==> config.mk <==
export PLATFORM = ihp-sg13g2
export DESIGN_NAME = pong_match_sched
export DESIGN_NICKNAME = d
export VERILOG_FILES = /design/src/rtl/pong_pkg.sv /design/src/rtl/pong_tick_div.sv /design/src/rtl/pong_match_sched.sv
export SDC_FILE = /design/constraint.sdc
export NUM_CORES = 1
export LEC_CHECK = 0
export ABC_AREA = 1
export BUFFER_PORTS_ARGS = -buffer_cell sg13g2_buf_1
export CORE_MARGIN = 25
export CORE_UTILIZATION = 53
export CTS_BUF_LIST = sg13g2_buf_8 sg13g2_buf_16
export DETAILED_ROUTE_END_ITERATION = 7
export GPL_TIMING_DRIVEN = 0
export PLACE_DENSITY = 0.73
export SLEW_MARGIN = 20
export SYNTH_ARGS = -nofsm -noshare
export SYNTH_HDL_FRONTEND = slang
export SYNTH_HIERARCHICAL = 1
export SYNTH_SLANG_ARGS = --single-unit
==> constraint.sdc <==
create_clock -name CLK50 -period 2.5 [get_ports CLK50]
set_input_delay 0.125 -clock CLK50 [delete_from_list [all_inputs] [get_ports CLK50]]
set_output_delay 0.125 -clock CLK50 [all_outputs]
set_load 0.1 [all_outputs]
==> src/rtl/pong_pkg.sv <==
// pong_pkg: match states, player encoding and default ball-step timing
// shared between the match scheduler and the ball engine.
package pong_pkg;
   typedef enum logic [2:0] {IDLE, WAIT_SERVE, RALLY, POINT, GAME_OVER} state_t;
   localparam logic P1 = 1'b0;
   localparam logic P2 = 1'b1;
   localparam int PERIOD0_DEF    = 30_000_000;
   localparam int PERIOD1_DEF    = 15_000_000;
   localparam int PERIOD2_DEF    = 8_000_000;
   localparam int PERIOD3_DEF    = 2_000_000;
   localparam int POINT_HOLD_DEF = 25_000_000;
   function automatic logic [3:0] sat_inc(input logic [3:0] s, input logic [3:0] lim);
      return (s >= lim) ? s : s + 4'd1;
   endfunction
endpackage

==> src/rtl/pong_tick_div.sv <==
// pong_tick_div: ball-step divider; the period follows the current speed level and the
// >= compare lets a mid-count speed increase tick at once instead of overrunning.
module pong_tick_div
   import pong_pkg::*;
#(
   parameter int CNT_W   = 26,
   parameter int PERIOD0 = PERIOD0_DEF,
   parameter int PERIOD1 = PERIOD1_DEF,
   parameter int PERIOD2 = PERIOD2_DEF,
   parameter int PERIOD3 = PERIOD3_DEF
) (
   input  logic       CLK50,
   input  logic       RST,
   input  logic       run,
   input  logic       clear,
   input  logic [1:0] speed,
   output logic       tick
);
   logic [CNT_W-1:0] count, last;
   always_comb
      last = (speed == 2'd0) ? CNT_W'(PERIOD0 - 1) :
             (speed == 2'd1) ? CNT_W'(PERIOD1 - 1) :
             (speed == 2'd2) ? CNT_W'(PERIOD2 - 1) : CNT_W'(PERIOD3 - 1);
   always_ff @(posedge CLK50 or posedge RST)
      if (RST) begin
         count <= '0;
         tick  <= 1'b0;
      end else if (clear) begin
         count <= '0;
         tick  <= 1'b0;
      end else if (run && count >= last) begin
         count <= '0;
         tick  <= 1'b1;
      end else begin
         count <= run ? count + 1'b1 : count;
         tick  <= 1'b0;
      end
endmodule

==> src/rtl/pong_match_sched.sv <==
// pong_match_sched: match controller for pong -- serve ownership, scoring, speed level,
// post-point hold and match winner; every output comes straight from a flop.
module pong_match_sched
   import pong_pkg::*;
#(
   parameter int WIN_SCORE  = 11,
   parameter int CNT_W      = 26,
   parameter int PERIOD0    = PERIOD0_DEF,
   parameter int PERIOD1    = PERIOD1_DEF,
   parameter int PERIOD2    = PERIOD2_DEF,
   parameter int PERIOD3    = PERIOD3_DEF,
   parameter int POINT_HOLD = POINT_HOLD_DEF
) (
   input  logic       CLK50,
   input  logic       RST,
   input  logic       enable,
   input  logic [1:0] speed_init,
   input  logic       p1_press,
   input  logic       p2_press,
   input  logic       speed_up,
   input  logic       miss_p1,
   input  logic       miss_p2,
   output logic       ball_tick,
   output logic       serve_go,
   output logic       serve_dir,
   output logic       rally_active,
   output logic [1:0] speed,
   output logic [3:0] score1,
   output logic [3:0] score2,
   output logic       game_over,
   output logic       winner
);
   localparam int HOLD_W = $clog2(POINT_HOLD + 1);
   localparam logic [3:0] WIN = 4'(WIN_SCORE);
   localparam logic [HOLD_W-1:0] HOLD_LAST = HOLD_W'(POINT_HOLD - 1);
   state_t state, state_n;
   logic [1:0] saved_speed, saved_n, speed_n;
   logic [3:0] score1_n, score2_n;
   logic [HOLD_W-1:0] hold, hold_n;
   logic server_n, go_n;
   // serve_dir doubles as the server register: the serving side always launches away from itself
   always_comb begin
      state_n  = state;
      speed_n  = speed;
      saved_n  = saved_speed;
      server_n = serve_dir;
      score1_n = score1;
      score2_n = score2;
      hold_n   = '0;
      go_n     = 1'b0;
      if (!enable) begin
         state_n  = IDLE;
         speed_n  = '0;
         server_n = P1;
         score1_n = '0;
         score2_n = '0;
      end else
         case (state)
            IDLE: begin
               state_n  = WAIT_SERVE;
               speed_n  = speed_init;
               saved_n  = speed_init;
               server_n = P1;
               score1_n = '0;
               score2_n = '0;
            end
            WAIT_SERVE: begin
               speed_n = saved_speed;
               if ((serve_dir == P2) ? p2_press : p1_press) begin
                  go_n    = 1'b1;
                  state_n = RALLY;
               end
            end
            RALLY:
               if (miss_p1) begin
                  score2_n = sat_inc(score2, WIN);
                  server_n = P1;
                  state_n  = POINT;
               end else if (miss_p2) begin
                  score1_n = sat_inc(score1, WIN);
                  server_n = P2;
                  state_n  = POINT;
               end else if (speed_up && speed != 2'd3)
                  speed_n = speed + 2'd1;
            POINT:
               if (hold == HOLD_LAST)
                  state_n = (score1 == WIN || score2 == WIN) ? GAME_OVER : WAIT_SERVE;
               else
                  hold_n = hold + 1'b1;
            default: ;
         endcase
   end
   always_ff @(posedge CLK50 or posedge RST)
      if (RST) begin
         state        <= IDLE;
         speed        <= '0;
         saved_speed  <= '0;
         serve_dir    <= P1;
         score1       <= '0;
         score2       <= '0;
         hold         <= '0;
         serve_go     <= 1'b0;
         rally_active <= 1'b0;
         game_over    <= 1'b0;
         winner       <= 1'b0;
      end else begin
         state        <= state_n;
         speed        <= speed_n;
         saved_speed  <= saved_n;
         serve_dir    <= server_n;
         score1       <= score1_n;
         score2       <= score2_n;
         hold         <= hold_n;
         serve_go     <= go_n;
         rally_active <= state_n == RALLY;
         game_over    <= state_n == GAME_OVER;
         winner       <= state_n == GAME_OVER && score2_n == WIN;
      end
   pong_tick_div #(
      .CNT_W(CNT_W), .PERIOD0(PERIOD0), .PERIOD1(PERIOD1), .PERIOD2(PERIOD2), .PERIOD3(PERIOD3)
   ) u_div (
      .CLK50(CLK50),
      .RST(RST),
      .run(state == RALLY),
      .clear(state_n != RALLY),
      .speed(speed),
      .tick(ball_tick)
   );
endmodule

* Word level (Yosys, flattened, before mapping) *
Index checks and enable logic that the tools add are counted.

storage, ports and cells
  output and inout bits = 16
  logic and storage cells = 93
  bits in registers = 72

operators by class
  equal/unequal tests = 21
  $add $sub $neg = 5
  reduce and logical (&&, ||, !) cells = 11
  mux-type cells = 40
  magnitude comparators = 3

operators with widths
  operator                 count
  $mux W26                 5
  $mux W25                 3
  $mux W4                  7
  $add A26 B1 Y26 const B  1
  $ge A26 B26 Y1           1
  $add A25 B1 Y25 const B  1
  $eq A25 B25 Y1 const B   1
  $mux W23                 1
  $mux W3                  6
  $pmux W4 S2              2
  $ne A3 B3 Y1 const B     5
  $eq A4 B4 Y1 const B     3
  $pmux W3 S4              1
  $eq A3 B2 Y1 const B     3
  $mux W1                  9
  $add A4 B1 Y4 const B    2
  $ge A4 B4 Y1 const B     2
  $mux W2                  4
  $reduce_and A4 Y1        2
  $pmux W2 S3              1
  $ne A4 B1 Y1 const B     1
  $ne A4 B4 Y1 const B     1
  $reduce_and A2 Y1        2
  $eq A3 B1 Y1 const B     1
  other kinds (13)         15

* Longest topological paths before layout *
  word-level depth = 8
  mapped depth = 23
  mapped depth without buffers = 22

* By module *
The synthesis kept the hierarchy.

by module, submodules not included
  module            cells an instance  area each (um^2)  seq. area each (um^2)  times used
  pong_match_sched  278                4087.7            2204.5                 1
  pong_tick_div     215                3167.8            1322.7                 1

* Worst setup path before layout *
No wires, ideal clock.

  path type = reg2reg
  from = register hold[18]
  to = register u_div.count[24]
  setup time = 118 ps
  setup slack = 427 ps
  stages on the path, launching flop included = 20
  period minus slack after synthesis = 2073 ps
  arrival time = 1955 ps
  buffers on the path = 0
  data required time = 2382 ps
  cell sequence = dfrbpq_1 inv_1 nor4_1 nand3_1 nor3_1 nand2_1 nor2_1 nor2b_1 inv_1 nor3_1 inv_1 nor2_1 nor4_1 nand2_2 nor2_2 nand3_1 nor3_2 nand2_2 xnor2_1 nor2b_2

on the way
  longest elaborated chain between the ends = 6

RTL lines
  element                                                                 RTL line                 text
  start, declared                                                         pong_match_sched.sv:39   logic [HOLD_W-1:0] hold, hold_n;
  start signal, assigned                                                  pong_match_sched.sv:113  hold <= hold_n;
  $eq A25 B25 Y1 *                                                        pong_match_sched.sv:86   if (hold == HOLD_LAST)
  $mux W3 *                                                               pong_match_sched.sv:86
  $pmux W3 S4 *                                                           pong_match_sched.sv:58   case (state)
  $mux W3 *                                                               pong_match_sched.sv:51   if (!enable) begin
  named net state_n[1]                                                    pong_match_sched.sv:36   state_t state, state_n;
  $ne A3 B2 Y1 *                                                          pong_match_sched.sv:125  .clear(state_n != RALLY),
  $reduce_bool A3 Y1 (no source line) / $mux W26 (equally long branches)  -
  end signal, assigned                                                    pong_tick_div.sv:35      count <= run ? count + 1'b1 : count;
  end, declared                                                           pong_tick_div.sv:19      logic [CNT_W-1:0] count, last;

Mark *: on every way through the listed nets, which the timed path passes. The rest lies on a longest branch.
A chain may end at the register's enable or synchronous reset.

* Final worst setup path *
  from = register hold[20]
  to = register u_div.count[23]

Same word-level chain as after synthesis.

==> summary.md <==
| Metric | Value |
|---|---|
| Status | `finished with violations` |
| Failing checks | `max-fanout violations` |
| Most frequent cells in the layout | `87 x inv_1, 72 x dfrbpq_1, 57 x nor2_1` |
| Cells after synthesis | `493` |
| R2R cell count | `18` |
| Logic pwr share | `0.084` |
| Syn Nets | `503` |
| Number of global-route vias before repair | `3466` |
| Grt total ovfl | `0` |
| Total GRT Usage | `0.06494` |
| Routed vias/inst | `6.047` |
| Commonest non-fill, non-tap cell in the layout | `inv_1` |
| Worst r2r src | `hold[20]` |
| Arrival time at the worst endpoint | `2.50 ns` |
| Internal cell power | `2.636 mW` |
| Vias post-DR | `3447` |
| Iteration count of the initial detailed-routing pass | `5` |
| Setup Skew | `0.02574 ns` |
| CTS root buf | `buf_8` |
| N_taps | `0` |
| Sw Share | `0.1908` |
| Max-fanout violation count | `1` |
| IO Port Bufs | `25` |
| Clock power frac | `0.419` |
| ANT nets after route | `0` |
| Total clock buffers created by CTS | `17` |
| Period minus WS final | `2.315 ns` |
| Switch Pwr | `0.6216 mW` |
| Nets | `574` |
| Largest net degree at the start of global routing | `17` |
| Setup violators final | `0` |
| Post-synthesis area per instance | `14.72 sq um` |
| Ports | `26` |
| Final Cell Area | `8515 sq um` |
| Area post-placement | `7561 sq um` |
| Fin crit share | `0.9260` |
| Worst-Skew Late Latency | `0.31 ns` |
| Worst-Margin Slew | `0.4402 ns` |
| Share of layout cells above drive strength 1 | `0.1579` |
| Achievable Freq | `432.0 MHz` |
| Sequential cell area fraction in the yosys report | `0.4861` |
| Unique cell type count in the Yosys netlist | `29` |
| Num rows | `30` |
| Drt drc | `0` |
| Power Density | `382.7 nW/um^2` |
| Worst hold endpoint | `saved_speed[0]` |
| WHS Path Cells | `2` |
| Final Util | `0.6464` |
| # fillers | `633` |
| GPL Wtd Cong | `0.4810` |
| Clock Sinks | `72` |
| Critical path startpoint category | `flip-flop` |
| Area Growth Syn to Fin | `17.35%` |
| Initial antenna violation count | `0` |
| Commonest register cell after synthesis | `dfrbpq_1` |
| First-pass GRT wire length | `21390 microns` |
| WL/cell | `22.25 microns` |
| Reg2Reg Setup Slack | `0.19 ns` |
| Initial Util | `0.5508` |
| Pleak | `344.3 nW` |
| DIE WIDTH | `167.0 microns` |
| Hold Startpoint | `speed_init[0]` |
| Sequential share of power | `0.497` |
| R2R Path End | `u_div/count[23]` |
| Die area | `27890 sq um` |
| Crit. End Element | `flip-flop` |
| Hold Buf Count CTS | `0` |
| Mapped cell area | `7256 sq um` |
| Slew Limit Fails | `0` |
| Synthesized flop and latch total | `72` |
| CTS HTree Levels | `4` |
| DR iter-0 viols | `273` |
| Total wire length | `12680 microns` |
| Req. time, crit path | `2.68 ns` |
| Ant. Diodes | `0` |
| Die Ht | `167.0 microns` |
| Peak supply drop | `7.658 mV` |
| Overall Power | `3.258 mW` |
| DP Wirelength | `9513 microns` |
| Worst slew margin | `0.8245` |
| CTS tree | `done` |
| Crit Path Max Fanout | `4` |
| Final hold violations | `0` |
| Critical path type | `flip-flop to flip-flop` |
| Total number of yosys warnings | `4` |
| Max Buffers Root-to-Sink | `2` |
| CORE AREA | `13170 sq um` |
| Worst Hold Class | `input pin to flip-flop` |
| CTS clk-pin slew, worst paths | `0.03 ns` |
| Max cap viols | `0` |
-- stage by stage --
step,setup TNS (ns),hold slack [ns],setup slack (ns),cells
2_1_floorplan,0,0.2424,0.4270,493
3_3_place_gp,0,0.2715,0.05126,518
3_5_place_dp,0,0.2738,0.007785,535
4_1_cts,0,0.04435,0.01816,561
5_1_grt,-0.08771,0.07730,-0.04416,570
6_report,0,0.05565,0.1851,570
-- flip-flops by register name (all words and copies together), names as in the netlist --
signal and cells:
winner 1, serve_dir 1, saved_speed 2, speed 2, score1 4, state 3, serve_go 1, hold 25
rally_active 1, score2 4, u_div/tick 1, u_div/count 26, game_over 1
-- synthesized netlist by cell type, types with 3 or more instances --
cell type | number | area, sq um
a21oi_1 | 34 | 308.4
a22oi_1 | 7 | 75.94
and2_1 | 4 | 36.29
and3_1 | 3 | 38.10
dfrbpq_1 | 72 | 3527
inv_1 | 79 | 430.0
nand2_1 | 52 | 377.4
nand2_2 | 23 | 250.4
nand2b_1 | 5 | 45.36
nand3_1 | 25 | 226.8
nand4_1 | 3 | 32.66
nor2_1 | 60 | 435.5
nor2_2 | 4 | 43.55
nor2b_1 | 13 | 117.9
nor2b_2 | 20 | 254.0
nor3_1 | 27 | 244.9
nor3_2 | 6 | 97.98
nor4_1 | 6 | 65.32
o21ai_1 | 18 | 163.3
xnor2_1 | 18 | 261.3
xor2_1 | 3 | 43.55
-- cell type report --
| class | count | area, sq um | area share |
|---|---|---|---|
| Buffer | 3 | 61.69 | 0.007245 |
| Inverter | 81 | 448.2 | 0.05263 |
| Multi-Input combinational cell | 337 | 3308 | 0.3885 |
| Clock inverter | 8 | 43.55 | 0.005114 |
| Timing Repair Buffer | 52 | 377.4 | 0.04432 |
| Sequential cell | 72 | 3527 | 0.4142 |
| Clock buffer | 17 | 749.3 | 0.08800 |
-- power groups by stage --
stage / logic (mW) / clock network, mW / registers [mW]
after global placement: 0.250 / 0 / 1.64
after global routing: 0.297 / 1.44 / 1.62
after detailed placement: 0.270 / 0 / 1.63
after CTS: 0.272 / 1.39 / 1.62
after floorplan: 0.135 / 0 / 1.70
final: 0.273 / 1.36 / 1.62
-- what timing repair did --
action,in CTS,in global routing
setup buffers,1,9
resized for setup,1,13
pin swaps,0,8
setup endpoints to repair,7,15
-- logic make-up (layout without fill, tap and decap cells) --
kind of cell | after synthesis | in the layout | synth area share
xor+xnor | 21 | 21 | 0.04201
compound gates | 61 | 61 | 0.07949
mux | 2 | 2 | 0.005001
simple gates | 253 | 253 | 0.3171
buf+inv | 84 | 161 | 0.07027
flops | 72 | 72 | 0.4861
-- worst max path at each step --
| stage | from | to | slack [ns] | depth (start not counted) |
|---|---|---|---|---|
| floorplan | hold[18] | u_div/count[24] | 0.43 | 19 |
| global placement | hold[18] | u_div/count[24] | 0.05 | 19 |
| detailed placement | hold[18] | u_div/count[24] | 0.008 | 19 |
| CTS | hold[14] | u_div/count[24] | 0.02 | 19 |
| global route | hold[0] | u_div/count[23] | -0.04 | 20 |
| finish | hold[20] | u_div/count[23] | 0.19 | 18 |
-- metal layers --
layer / wire, microns / global-route usage / up-vias
Metal1: - / - / 1789
Metal2: 6567 / 0.1629 / 1565
Metal3: 5775 / 0.1033 / 89
Metal4: 315 / 0 / 4
Metal5: 23 / 0 / -
-- worst max-delay path, stage by stage, from the launching register on --
cell and delay (ns):
dfrbpq_1 0.21, inv_1 0.05, nor4_2 0.22, buf_1 0.13
nand3_1 0.10, nor3_2 0.14, nand3_1 0.11, nand2_2 0.08
nor3_2 0.05, inv_1 0.07, nor2_2 0.07, nor4_2 0.14
nand2_2 0.09, nor2_2 0.09, nand3_1 0.15, nor3_2 0.16
buf_1 0.11, xnor2_1 0.09, nor2b_2 0.11
Note: power is estimated with default switching activity, not from simulation.
